File: src/rtl/perf_event_counter.sv
// perf_event_counter: performance-monitor block for core pipeline events.
// Counts NUM_EVENTS single-bit event strobes plus a cycle counter, either
// free-running (window_len = 0) or over a fixed window of cycles. Results are
// captured into shadow registers and read back through a registered mux.
//
// Optional feature: define PERF_IRQ_EN to build the window-complete interrupt.
// Without it, irq is tied low and no interrupt logic exists.
//
// State table:
//   IDLE | counters hold, waiting for start
//   RUN  | counting events and cycles; window counter decrements if nonzero
//   DONE | window elapsed, auto-snapshot taken, counters hold
//
// Ports:
//   clk            system clock, rising edge
//   reset          asynchronous active-high reset
//   event_in       per-channel event strobes, counted once per RUN cycle
//   start          pulse: begin/resume counting (reloads window)
//   stop           pulse: halt counting
//   clear          pulse: zero counters, shadows, overflow, snapshot_valid
//   window_len     window length sampled on an accepted start, 0 = free-run
//   snapshot_req   pulse: copy live counters to shadows
//   rd_sel         shadow select, NUM_EVENTS selects the cycle counter
//   rd_data        registered shadow value, one cycle after rd_sel
//   snapshot_valid shadows hold a completed snapshot
//   overflow       sticky saturation flags, bit NUM_EVENTS = cycle counter
//   running        high while in RUN
//   irq            window-complete interrupt
module perf_event_counter #(
  parameter int NUM_EVENTS = 4,
  parameter int CNT_WIDTH  = 32,
  parameter int WIN_WIDTH  = 16,
  parameter int SEL_WIDTH  = 5
) (
  input  logic                  clk,
  input  logic                  reset,
  input  logic [NUM_EVENTS-1:0] event_in,
  input  logic                  start,
  input  logic                  stop,
  input  logic                  clear,
  input  logic [WIN_WIDTH-1:0]  window_len,
  input  logic                  snapshot_req,
  input  logic [SEL_WIDTH-1:0]  rd_sel,
  output logic [CNT_WIDTH-1:0]  rd_data,
  output logic                  snapshot_valid,
  output logic [NUM_EVENTS:0]   overflow,
  output logic                  running,
  output logic                  irq
);

  typedef enum logic [1:0] {IDLE, RUN, DONE} state_t;

  localparam logic [CNT_WIDTH-1:0] CNT_ONE = 1;
  localparam logic [WIN_WIDTH-1:0] WIN_ONE = 1;

  state_t state_q, state_d;

  // Index NUM_EVENTS of the counter/shadow arrays is the cycle counter, so
  // one saturating-increment loop handles all channels.
  logic [CNT_WIDTH-1:0] cnt_q    [NUM_EVENTS+1];
  logic [CNT_WIDTH-1:0] cnt_nxt  [NUM_EVENTS+1];
  logic [CNT_WIDTH-1:0] shadow_q [NUM_EVENTS+1];
  logic [NUM_EVENTS:0]  inc;
  logic [NUM_EVENTS:0]  ovf_set;
  logic [WIN_WIDTH-1:0] win_rem;
  logic [CNT_WIDTH-1:0] rd_mux;
  logic                 count_en;
  logic                 win_dec;
  logic                 win_load;
  logic                 auto_snap;

  assign inc = {1'b1, event_in};

  // clear pre-empts every transition, including a start in the same cycle.
  always_comb begin
    state_d   = state_q;
    count_en  = 1'b0;
    win_dec   = 1'b0;
    win_load  = 1'b0;
    auto_snap = 1'b0;
    case (state_q)
      IDLE: begin
        if (!clear && !stop && start) begin
          state_d  = RUN;
          win_load = 1'b1;
        end
      end
      RUN: begin
        if (!clear) begin
          if (stop) begin
            state_d = IDLE;
          end else begin
            count_en = 1'b1;
            if (win_rem != '0) begin
              win_dec = 1'b1;
              if (win_rem == WIN_ONE) begin
                state_d   = DONE;
                auto_snap = 1'b1;
              end
            end
          end
        end
      end
      DONE: begin
        if (!clear) begin
          if (stop) begin
            state_d = IDLE;
          end else if (start) begin
            state_d  = RUN;
            win_load = 1'b1;
          end
        end
      end
      default: state_d = IDLE;
    endcase
  end

  always_comb begin
    ovf_set = '0;
    for (int i = 0; i <= NUM_EVENTS; i++) begin
      cnt_nxt[i] = cnt_q[i];
      if (count_en && inc[i]) begin
        if (&cnt_q[i]) ovf_set[i] = 1'b1;
        else           cnt_nxt[i] = cnt_q[i] + CNT_ONE;
      end
    end
  end

  always_comb begin
    rd_mux = '0;
    for (int i = 0; i <= NUM_EVENTS; i++) begin
      if (rd_sel == SEL_WIDTH'(i)) rd_mux = shadow_q[i];
    end
  end

  always_ff @(posedge clk or posedge reset) begin
    if (reset) begin
      state_q        <= IDLE;
      running        <= 1'b0;
      rd_data        <= '0;
      overflow       <= '0;
      snapshot_valid <= 1'b0;
      win_rem        <= '0;
      for (int i = 0; i <= NUM_EVENTS; i++) begin
        cnt_q[i]    <= '0;
        shadow_q[i] <= '0;
      end
    end else begin
      state_q <= state_d;
      running <= (state_d == RUN);
      rd_data <= rd_mux;

      if (win_load)     win_rem <= window_len;
      else if (win_dec) win_rem <= win_rem - WIN_ONE;

      if (clear) begin
        overflow       <= '0;
        snapshot_valid <= 1'b0;
        for (int i = 0; i <= NUM_EVENTS; i++) begin
          cnt_q[i]    <= '0;
          shadow_q[i] <= '0;
        end
      end else begin
        overflow <= overflow | ovf_set;
        cnt_q    <= cnt_nxt;
        if (win_load) snapshot_valid <= 1'b0;
        // The window-end snapshot includes the final cycle's increments and
        // takes precedence over a coincident manual request.
        if (auto_snap) begin
          shadow_q       <= cnt_nxt;
          snapshot_valid <= 1'b1;
        end else if (snapshot_req) begin
          shadow_q       <= cnt_q;
          snapshot_valid <= 1'b1;
        end
      end
    end
  end

`ifdef PERF_IRQ_EN
  // irq_hold remembers that the window ended with an overflow pending, which
  // keeps irq asserted until clear instead of a single-cycle pulse.
  logic irq_hold;

  always_ff @(posedge clk or posedge reset) begin
    if (reset) begin
      irq      <= 1'b0;
      irq_hold <= 1'b0;
    end else if (clear) begin
      irq      <= 1'b0;
      irq_hold <= 1'b0;
    end else if (auto_snap) begin
      irq      <= 1'b1;
      irq_hold <= |(overflow | ovf_set);
    end else begin
      irq <= irq_hold;
    end
  end
`else
  assign irq = 1'b0;
`endif

endmodule

File: config.mk
export PLATFORM = asap7
export DESIGN_NAME = perf_event_counter
export DESIGN_NICKNAME = d
export VERILOG_FILES = /design/src/rtl/perf_event_counter.sv
export SDC_FILE = /design/constraint.sdc
export NUM_CORES = 1
export LEC_CHECK = 0
export ABC_AREA = 1
export BUFFER_PORTS_ARGS = -buffer_cell BUFx2_ASAP7_75t_R
export CORE_MARGIN = 1
export CORE_UTILIZATION = 60
export CORNER = TC
export CTS_BUF_LIST = BUFx2_ASAP7_75t_R BUFx4_ASAP7_75t_R BUFx8_ASAP7_75t_R
export CTS_CLUSTER_DIAMETER = 30
export DETAILED_ROUTE_END_ITERATION = 7
export HOLD_SLACK_MARGIN = 10.0
export PLACE_DENSITY = 0.83
export SLEW_MARGIN = 20
export SYNTH_ARGS = -nofsm -noshare
export SYNTH_HDL_FRONTEND = slang
export SYNTH_SLANG_ARGS = --single-unit
File: constraint.sdc
# times in ps, capacitances in fF
create_clock -name clk -period 4020 [get_ports clk]
set_clock_uncertainty 15 [all_clocks]
set_input_delay 1206 -clock clk [delete_from_list [all_inputs] [get_ports clk]]
set_output_delay 1206 -clock clk [all_outputs]
set_load 5 [all_outputs]
==> results.md, run 1 <==
- Status: finished, final reports clean
- Die Wd: about 28 µm
- CTS Buf Count: 45
- Yosys reg bits: between 300 and 400
- VDD IR-drop max: 0.2726 mV
- CP Data Required Time: between 4000 and 5000 ps
- H-tree level count: 2
- Post_cts resized: 0
- R2R depth: 9
- Vias/cell: approximately 7.6
- P_leak: about 320 nW
- Area share of fa/ha/maj cells after synthesis: 0
- Commonest cells in the netlist: NAND2x1 (521), NOR2x1 (465), DFFASRHQNx1 (376)
- Synth Flop Type: DFFASRHQNx1
- Clock sink count: 376
- Yosys top cell area share: 0.3638
- Starting Density: 0.6056
- Seq/Total Area, Yosys: 0.3638
- Post-DRT Antenna Nets: 0
- Number of global-route vias before repair: 25.58k
- Final HPWL DP: approximately 6500 µm
- Worst-skew pair later-pin latency: between 80 and 90 ps
- Synth async-reset ratio: 1.000
- Compound-cell area share of the yosys netlist: 0.1938
- Hold Fails Final Rpt: 0
- Worst Tran Pin Value: about 240 ps
- Hold buffer count at CTS: 0
- PortBufs: 69
- Post-synthesis simple-gate area fraction: 0.3361
- CTS tree: done
- Max_cap viols: 0
- Pre-antenna DRT Iters: 4
- Hold crit path type: flip-flop to flip-flop
- CP endpoint kind: flip-flop
- Largest family of logic cells by synthesized area: simple AND/OR/NAND/NOR gates
- Worst setup endpoint: shadow_q[84]
- Slew HR: 0.2351
- Final Max Slew Viols: 0
- WL/cell: roughly 2.5 µm
- Overall Power: 182.3 µW
- RR Endpoint: shadow_q[74]
- CP Launch Point: clear
- Antenna cell count: 0
- Area delta synth->final: 8.214%
- Synth area leaders: DFFASRHQNx1 (36%), NAND2x1 (12%), NOR2x1 (10%), OAI21x1 (8.8%), AO21x1 (4.1%)
- Reg clk slew, reported paths: around 14 ps
- Gr ovfl total: 0
- Core area: roughly 650 µm²
- # nets final: between 3k and 4k
- First-pass GRT wire length: between 10000 and 15000 µm
- Post-CTS Setup Bufs: 0
- Post-route worst setup slack: around 2300 ps
- Max Clk Rate: between 0.5 and 0.6 GHz
- Cell with the most instances after synthesis: NAND2x1
- Crit path max fanout: 91
- Setup Crit Path Kind: primary input to flip-flop
- Tot GR Track Use: 0.1434
- Period minus WS final: ~1700 ps
- PwrDens: between 400 and 500 mW/mm²
- GPL Wtd Cong: between 0.6 and 0.7
- Distinct cell type count of the synthesized netlist: 38
- DR DRC count: 0
- Endpoints failing setup: 0
- Post-Layout Cell Count: 3688
- Pre-CTS setup slack: ~2300 ps
- Post-Route Setup TNS: 0 ps
- RSZ-0062 raised after global routing: no
- R2R Path Start: state_q[1]
- Via count: about 28k
- Synth Cell Area: 391.8 µm²
- Hold WS: 49.42 ps
- CP arrival: approximately 1700 ps
- Inst Count DP: between 3k and 4k
- Initial detailed-routing violation count: between 700 and 800
- Row count: between 90 and 100
- WL final: just over 9000 µm
- Mapped Cells: between 3k and 4k
- Design area: between 400 and 500 µm²
- Dpl cell area: around 410 µm²
- Clock Path Buffers: 3
- Boundary Pins: between 70 and 80
- Avg Inst Size Synth: ~0.13 µm²
- Die Y: ~28 µm
- CP startpoint kind: primary input
- XOR/XNOR Fraction of Synth Area: 0.03439
- Clock Tree Root: BUFx8
- Largest net degree at the start of global routing: approximately 120
- Share of cells above drive strength 1: 0.1544
- Fin crit share: 0.4170
- Final core occ: 0.6553
- Yosys top cell by area: DFFASRHQNx1
- R2R setup slack: 3419 ps
- Synth warnings: 1
- Die area: 759.1 µm²
==> sequential cells by signal, indices dropped and copies added (netlist names) <==
signal          count
shadow_q          160
running             1
overflow            5
rd_data            32
snapshot_valid      1
win_rem            16
cnt_q             160
state_q             1
==> cell usage in the layout (no fill, tap or decap), types with 6 or more instances in the layout <==
cell	n
AO21x1	183
OAI22x1	6
BUFx3	16
AO22x1	16
NOR2x1	465
NAND3x1	40
OR3x1	37
AO32x1	47
AOI21x1	68
BUFx8	58
NAND2x2	8
BUFx2	86
INVx2	8
NOR3x1	65
OR4x1	45
OAI21x1	296
XOR2x2	60
XNOR2x2	24
AND4x1	8
OA21x2	65
AND2x2	166
NAND2x1	521
OR2x2	6
NOR2x2	12
TIEHIx1	376
AND3x1	16
DFFASRHQNx1	376
INVx1	342
==> power breakdown <==
group / total (mW) / leakage (nW) / internal (mW) / switching (mW)
Clock: 0.0935 / 15.4 / 0.0531 / 0.0405
Combinational: 0.0217 / 250 / 0.00632 / 0.0152
Sequential: 0.0671 / 53.2 / 0.0643 / 0.00271
Total: 0.182 / 319 / 0.124 / 0.0583
==> worst min path at each step <==
stage	from	end	slack, ps	cells after the start
2_1_floorplan	win_rem[4]	win_rem[4]	44	1
3_3_place_gp	win_rem[4]	win_rem[4]	48	1
3_5_place_dp	win_rem[4]	win_rem[4]	50	1
4_1_cts	win_rem[4]	win_rem[4]	50	1
5_1_grt	win_rem[4]	win_rem[4]	51	1
6_report	win_rem[4]	win_rem[4]	49	1
==> cell families (layout without fill, tap and decap cells) <==
family / after synthesis / in the layout
AOI/OAI and AO/OA: 698 / 698
xor gates and xnor gates: 84 / 84
buffers and inverters: 512 / 526
DFF: 376 / 376
other: 2 / 377
and+or+nand+nor: 1391 / 1391
==> worst max-delay path, stage by stage <==
cell and delay (ps):
BUFx2 23, INVx4 45, NAND2x1 44, NOR2x1 61, NAND3x2 123, BUFx3 115, NOR3x1 52, OAI21x1 19
==> metal layers <==
metal  share of wire  track usage  wire length, µm  vias up
M1                 -            -                -    10140
M2              0.31       0.3254             2879    15444
M5             0.033      0.03344              304        0
M4              0.15      0.04368             1335      208
M7                 0            0                0        -
M6                 0            0                0        0
M3              0.51       0.3002             4656     2212
==> final cells by class <==
class	count	area, µm²
multi-input cells	2173	221.1
clock buffers	75	11.39
fillers	3262	223.0
flip-flops and latches	376	142.5
clock inverters	6	0.3791
repair buffers	97	9.812
tie cells	377	16.49
inverters	348	15.37
well taps	236	6.882
No activity file was read; power rests on OpenSTA's default activity.
==> run 2, diff against run 1 <==
- CORE_UTILIZATION: 60 -> 58
- PLACE_DENSITY: 0.83 -> 0.84
- clock period: 4020 -> 1500 ps (I/O delays scaled with it)
==> run 2 against run 1 <==
Flip-flop and latch count unchanged. Setup slack got worse by 1900 ps. Critical path depth increased by 3. Largest power group unchanged.
==> results.md, run 2 (synthesis gave the netlist of run 1 again) <==
- GPL Wtd Cong: 0.6178 (was 0.6095)
- CP Data Required Time: 1562 ps (was 4071 ps)
- First-pass GRT wire length: 13590 µm (was 14030 µm)
- M4 Routed Length: 1309 µm (was 1335 µm)
- WL M2: 2926 µm (was 2879 µm)
- Final HPWL DP: 6383 µm (was 6546 µm)
- CTS tree: done (unchanged)
- Internal power: 331.3 µW (was 123.7 µW)
- Sequential share of power: 0.368 (about the same)
- R2R depth: 10 (was 9)
- Post-route worst setup slack: 414.9 ps (was 2344 ps)
- Reg clk slew, reported paths: 15 ps (was 14 ps)
- Post-Route Setup TNS: 0 ps (unchanged)
- Overall Power: 488.5 µW (was 182.3 µW)
- Initial detailed-routing violation count: 620 (was 725)
- Clk pwr share: 0.514 (was 0.513)
- Die Y: 27.99 µm (was 27.55 µm)
- Boundary Pins: 71 (unchanged)
- CP endpoint kind: flip-flop (unchanged)
- Area delta synth->final: 8.251% (was 8.214%)
- Combinational share of power: 0.118 (was 0.119)
- Row count: 95 (was 94)
- Worst-skew pair later-pin latency: 89 ps (was 90 ps)
- CTS Buf Count: 46 (was 45)
- Hold EP: win_rem[4] (unchanged)
- Worst Tran Pin Value: 289.5 ps (was 244.8 ps)
- Fin crit share: 0.7234
- Clock sink count: 376 (unchanged)
- Clock Tree Root: BUFx8 (unchanged)
- Switching share of power: 0.3211 (was 0.3199)
- Starting Density: 0.5892 (was 0.6056)
- Endpoints failing setup: 0 (unchanged)
- Via count: 27.91k (was 28.00k)
- Crit path max fanout: 85 (was 91)
- R2R setup slack: 842 ps (was 3419 ps)
- RR Endpoint: shadow_q[60] (was shadow_q[74])
- Clock Path Buffers: 3 (unchanged)
- Die Wd: 27.99 µm (was 27.55 µm)
- Die area: 783.4 µm² (was 759.1 µm²)
- Filler Cell Count: 3412 (was 3262)
- Setup Crit Path Kind: primary input to flip-flop (unchanged)
- WL/cell: 2.424 µm (was 2.488 µm)
- Pre-antenna DRT Iters: 4 (unchanged)
- Largest net degree at the start of global routing: 156 (was 119)
- Psw: 156.9 µW (was 58.34 µW)
- Post-DRT Antenna Nets: 0 (unchanged)
- H-tree level count: 2 (unchanged)
- Hold-critical path depth: 1 (unchanged)
- DR DRC count: 0 (unchanged)
- Post-CTS Setup Bufs: 0 (unchanged)
- Core area: 664.8 µm² (was 646.9 µm²)
- Hold crit path type: flip-flop to flip-flop (unchanged)
- Tot GR Track Use: 0.1345 (was 0.1434)
- Vias/cell: 7.568 (was 7.593)
- RSZ-0062 raised after global routing: no (unchanged)
- P_leak: 318.6 nW (was 318.8 nW)
- Hold WS: 50.04 ps (was 49.42 ps)
- Period minus WS final: around 1100 ps
- Status: finished, final reports clean (unchanged)
- Gr ovfl total: 0 (unchanged)
- Final Max Slew Viols: 0 (unchanged)
- # nets final: 3448 (was 3449)
- Post_cts resized: 0 (unchanged)
- Antenna cell count: 0 (unchanged)
- PwrDens: 1152 mW/mm² (was 430.1 mW/mm²)
- Hold Fails Final Rpt: 0 (unchanged)
- Biggest regs: cnt_q x160, shadow_q x160, rd_data x32 (unchanged)
- Commonest non-fill, non-tap cell in the layout: NAND2x1 (unchanged)
- Design area: 424.1 µm² (was 423.9 µm²)
- Max Clk Rate: between 0.9 and 1 GHz
- VDD IR-drop max: 0.6032 mV (was 0.2726 mV)
- DR WL M3: 4420 µm (was 4656 µm)
- Hold buffer count at CTS: 0 (unchanged)
- Number of global-route vias before repair: 24.45k (was 25.58k)
- CP arrival: 1148 ps (was 1727 ps)
- WL final: 8938 µm (was 9176 µm)
- Share of cells above drive strength 1: 0.1539 (was 0.1544)
- Pre-CTS setup slack: 361.9 ps (was 2260 ps)
- Commonest cells after routing, fill and taps aside: NAND2x1 (521), NOR2x1 (465), DFFASRHQNx1 (376), TIEHIx1 (376), INVx1 (342) (unchanged)
- Hold_sp: win_rem[4] (unchanged)
- PortBufs: 69 (unchanged)
- R2R Path Start: state_q[1] (unchanged)
- CP startpoint kind: primary input (unchanged)
- Dpl cell area: 409.9 µm² (was 409.6 µm²)
- Max_cap viols: 0 (unchanged)
- Slew HR: 0.09520 (was 0.2351)
run 2: worst max-delay path, stage by stage:
cell and delay [ps]:
BUFx2 14, BUFx3 67, NOR2x2 85, NAND2x2 89, NOR3x1 118, OAI21x1 68
BUFx10 59, BUFx24 48, NOR2x1 34, OAI21x1 15, NAND2x1 15
run 2: worst max-delay path by stage:
| stage | start | end | slack [ps] |
|---|---|---|---|
| finish | clear | shadow_q[60] | 415 |
| global route | clear | shadow_q[60] | 408 |
| CTS | clear | shadow_q[69] | 458 |
| detailed placement | clear | shadow_q[69] | 362 |
| global placement | clear | shadow_q[34] | 367 |
| floorplan | reset | cnt_q[0] | 520 |
run 2: cell type report:
class / instances / area (µm²) / area share
well taps: 238 / 6.940 / 0.01637
inverters: 348 / 15.43 / 0.03637
clock buffers: 74 / 11.31 / 0.02668
repair buffers: 95 / 9.871 / 0.02328
flip-flops and latches: 376 / 142.5 / 0.3361
clock inverters: 7 / 0.4228 / 0.0009970
tie cells: 377 / 16.49 / 0.03888
multi-input cells: 2173 / 221.1 / 0.5213
run 2: layer usage:
layer | GRT usage | part of all wire
M7 | 0 | 0
M6 | 0 | 0.00034
M5 | 0.03088 | 0.031
M4 | 0.03450 | 0.15
M3 | 0.2729 | 0.49
M2 | 0.3207 | 0.33
run 2: stage by stage:
stage,util,std cells
2_1_floorplan,-,3438
3_3_place_gp,0.6165,3600
3_5_place_dp,0.6165,3600
4_1_cts,0.6341,3681
5_1_grt,0.6379,3688
6_report,0.6379,3688
run 2: power by group through the flow:
stage | clock [mW] | combinational (mW) | sequential, mW
after floorplan | 0 | 0.0493 | 0.183
after global placement | 0 | 0.0545 | 0.184
after detailed placement | 0 | 0.0550 | 0.184
after CTS | 0.251 | 0.0551 | 0.180
after global routing | 0.261 | 0.0605 | 0.180
final | 0.251 | 0.0577 | 0.180
==> run 3, diff against run 2 <==
- clock period: 1500 -> 961 ps (I/O delays scaled with it)
==> run 3 against run 2 <==
First-iteration DRC count fell by 1.8%. Via count rose by 0.18%. Power grew 55%. Setup slack got worse by 190 ps. Utilization about the same. Critical path depth shrank 2. Register-to-register slack lost 480 ps. Critical path type unchanged. Largest power group unchanged.
==> results.md, run 3 (synthesis gave the netlist of run 1 again) <==
- Status: finished, final reports clean (unchanged)
- Internal power: 516.0 µW (was 331.3 µW)
- Hold crit path type: flip-flop to flip-flop (unchanged)
- WL final: 8954 µm (was 8938 µm)
- Clk pwr share: 0.514 (about the same)
- Commonest non-fill, non-tap cell in the layout: NAND2x1 (unchanged)
- Endpoints failing setup: 0 (unchanged)
- Combinational share of power: 0.117 (was 0.118)
- Post_cts resized: 0 (unchanged)
- Final core occ: 0.6377 (was 0.6379)
- CP Data Required Time: 1026 ps (was 1562 ps)
- Share of cells above drive strength 1: 0.1549 (was 0.1539)
- P_leak: 319.0 nW (was 318.6 nW)
- Max Clk Rate: around 1.4 GHz
- Fin crit share: 0.7670
- H-tree level count: 2 (unchanged)
- GPL Wtd Cong: 0.6035 (was 0.6178)
- Reg clk slew, reported paths: 15 ps (about the same)
- Sequential share of power: 0.369 (was 0.368)
- Initial detailed-routing violation count: 609 (was 620)
- Switching share of power: 0.3196 (was 0.3211)
- # nets final: 3453 (was 3448)
- Dpl cell area: 410.5 µm² (was 409.9 µm²)
- PwrDens: 1790 mW/mm² (was 1152 mW/mm²)
- Multi-input logic area: 221.1 µm² (unchanged)
- Clock Tree Root: BUFx8 (unchanged)
- Area delta synth->final: 8.218% (was 8.251%)
- Biggest regs: cnt_q x160, shadow_q x160, rd_data x32 (unchanged)
- Post-DRT Antenna Nets: 0 (unchanged)
- Clock Path Buffers: 3 (unchanged)
- VDD IR-drop max: 0.9946 mV (was 0.6032 mV)
- Setup Crit Path Kind: primary input to flip-flop (unchanged)
- Tot GR Track Use: 0.1354 (was 0.1345)
- Overall Power: 758.8 µW (was 488.5 µW)
- Most used cell, CP: OAI21x1 (unchanged)
- Psw: 242.5 µW (was 156.9 µW)
- First-pass GRT wire length: 13690 µm (was 13590 µm)
- Die area: 783.4 µm² (unchanged)
- Boundary Pins: 71 (unchanged)
- Hold buffer count at CTS: 0 (unchanged)
- Vias/cell: 7.574 (was 7.568)
- Largest net degree at the start of global routing: 174 (was 156)
- WL/cell: 2.425 µm (was 2.424 µm)
- Antenna cell count: 0 (unchanged)
- CP startpoint kind: primary input (unchanged)
- Register Area: 142.5 µm² (unchanged)
- Gr ovfl total: 0 (unchanged)
- DR DRC count: 0 (unchanged)
- RSZ-0062 raised after global routing: no (unchanged)
- Inst Count DP: 3608 (was 3600)
- Cell Chain, Critical Path: BUFx2, NOR2x2, NAND2x2, NOR3x1, OAI21x1, BUFx10, NOR2x1, OAI21x1, NAND2x1 (was BUFx2, BUFx3, NOR2x2, NAND2x2, NOR3x1, OAI21x1, BUFx10, BUFx24, NOR2x1, OAI21x1, NAND2x1)
- Via count: 27.96k (was 27.91k)
- Slowest-stage cell, CP: NOR3x1 (unchanged)
- R2R setup slack: 363 ps (was 842 ps)
- CTS tree: done (unchanged)
- Post-CTS Setup Bufs: 0 (unchanged)
- Row count: 95 (unchanged)
- Number of global-route vias before repair: 24.55k (was 24.45k)
- Clock sink count: 376 (unchanged)
- Period minus WS final: around 740 ps
- Die Wd: 27.99 µm (unchanged)
- Filler Cell Count: 3482 (was 3412)
- Final Max Slew Viols: 0 (unchanged)
- Max incr delay on CP: 123 ps (was 118 ps)
- Core area: 664.8 µm² (unchanged)
- CTS Buf Count: 46 (unchanged)
- Post-Route Setup TNS: 0 ps (unchanged)
- Pre-antenna DRT Iters: 4 (unchanged)
- Worst Tran Pin Value: 273.1 ps (was 289.5 ps)
- Final HPWL DP: 6485 µm (was 6383 µm)
- Die Y: 27.99 µm (unchanged)
- Slew HR: 0.1467 (was 0.09520)
- Post-Layout Cell Count: 3692 (was 3688)
- Crit path max fanout: 109 (was 85)
- Design area: 423.9 µm² (was 424.1 µm²)
- Starting Density: 0.5892 (unchanged)
- PortBufs: 69 (unchanged)
- CP endpoint kind: flip-flop (unchanged)
- Max_cap viols: 0 (unchanged)
- Commonest cells after routing, fill and taps aside: NAND2x1 (521), NOR2x1 (465), DFFASRHQNx1 (376), TIEHIx1 (376), INVx1 (342) (unchanged)
- Hold Fails Final Rpt: 0 (unchanged)
- Worst-skew pair later-pin latency: 89 ps (about the same)
- CP arrival: 802 ps (was 1148 ps)
==> run 3: changes by cell type in the layout (fill, tap and decap cells not counted), sizes merged <==
cell and change:
INV -1, BUF +5
==> run 3: final cells by class <==
type	instances	share of cell area
clock inverter	6	0.0008942
tie	377	0.03890
inverter	348	0.03639
timing repair buffer	100	0.02308
tap	238	0.01637
multi-input combinational	2173	0.5215
sequential	376	0.3362
clock buffer	74	0.02669
==> run 3: through the flow <==
stage               worst slack [ps]  hold slack [ps]
detailed placement             155.1            48.37
global placement               161.3            48.55
finish                         224.0            48.07
floorplan                      142.6            44.29
global route                   217.5            52.07
CTS                            243.8            48.09
==> run 3: final timing paths <==
path | start | to | depth (start not counted)
max in group asynchronous | reset | cnt_q[150] | 5
worst min register to register | win_rem[4] | win_rem[4] | 1
worst max-delay path | stop | shadow_q[90] | 9
worst max register to register | state_q[1] | shadow_q[90] | 9
worst min-delay path | win_rem[4] | win_rem[4] | 1
min in group asynchronous | reset | shadow_q[62] | 2
==> run 3: power groups by stage <==
stage | Sequential, mW | Combinational, mW | Clock [mW]
4_1_cts | 0.280 | 0.0858 | 0.391
6_report | 0.280 | 0.0885 | 0.390
5_1_grt | 0.281 | 0.0930 | 0.407
2_1_floorplan | 0.285 | 0.0768 | 0
3_3_place_gp | 0.286 | 0.0852 | 0
3_5_place_dp | 0.286 | 0.0859 | 0
==> run 3: layer usage <==
layer	global-route usage	vias up	wire, µm
M1	-	10146	-
M2	0.3277	15386	2957
M3	0.2781	2249	4483
M4	0.02948	177	1269
M5	0.02638	4	242
M6	0	0	1
M7	0	-	0
==> run 3: worst max-delay path, delay by kind of cell <==
kind	cells	cell delay, ps
compound gates	2	63
buf+inv	2	68
simple gates	5	291
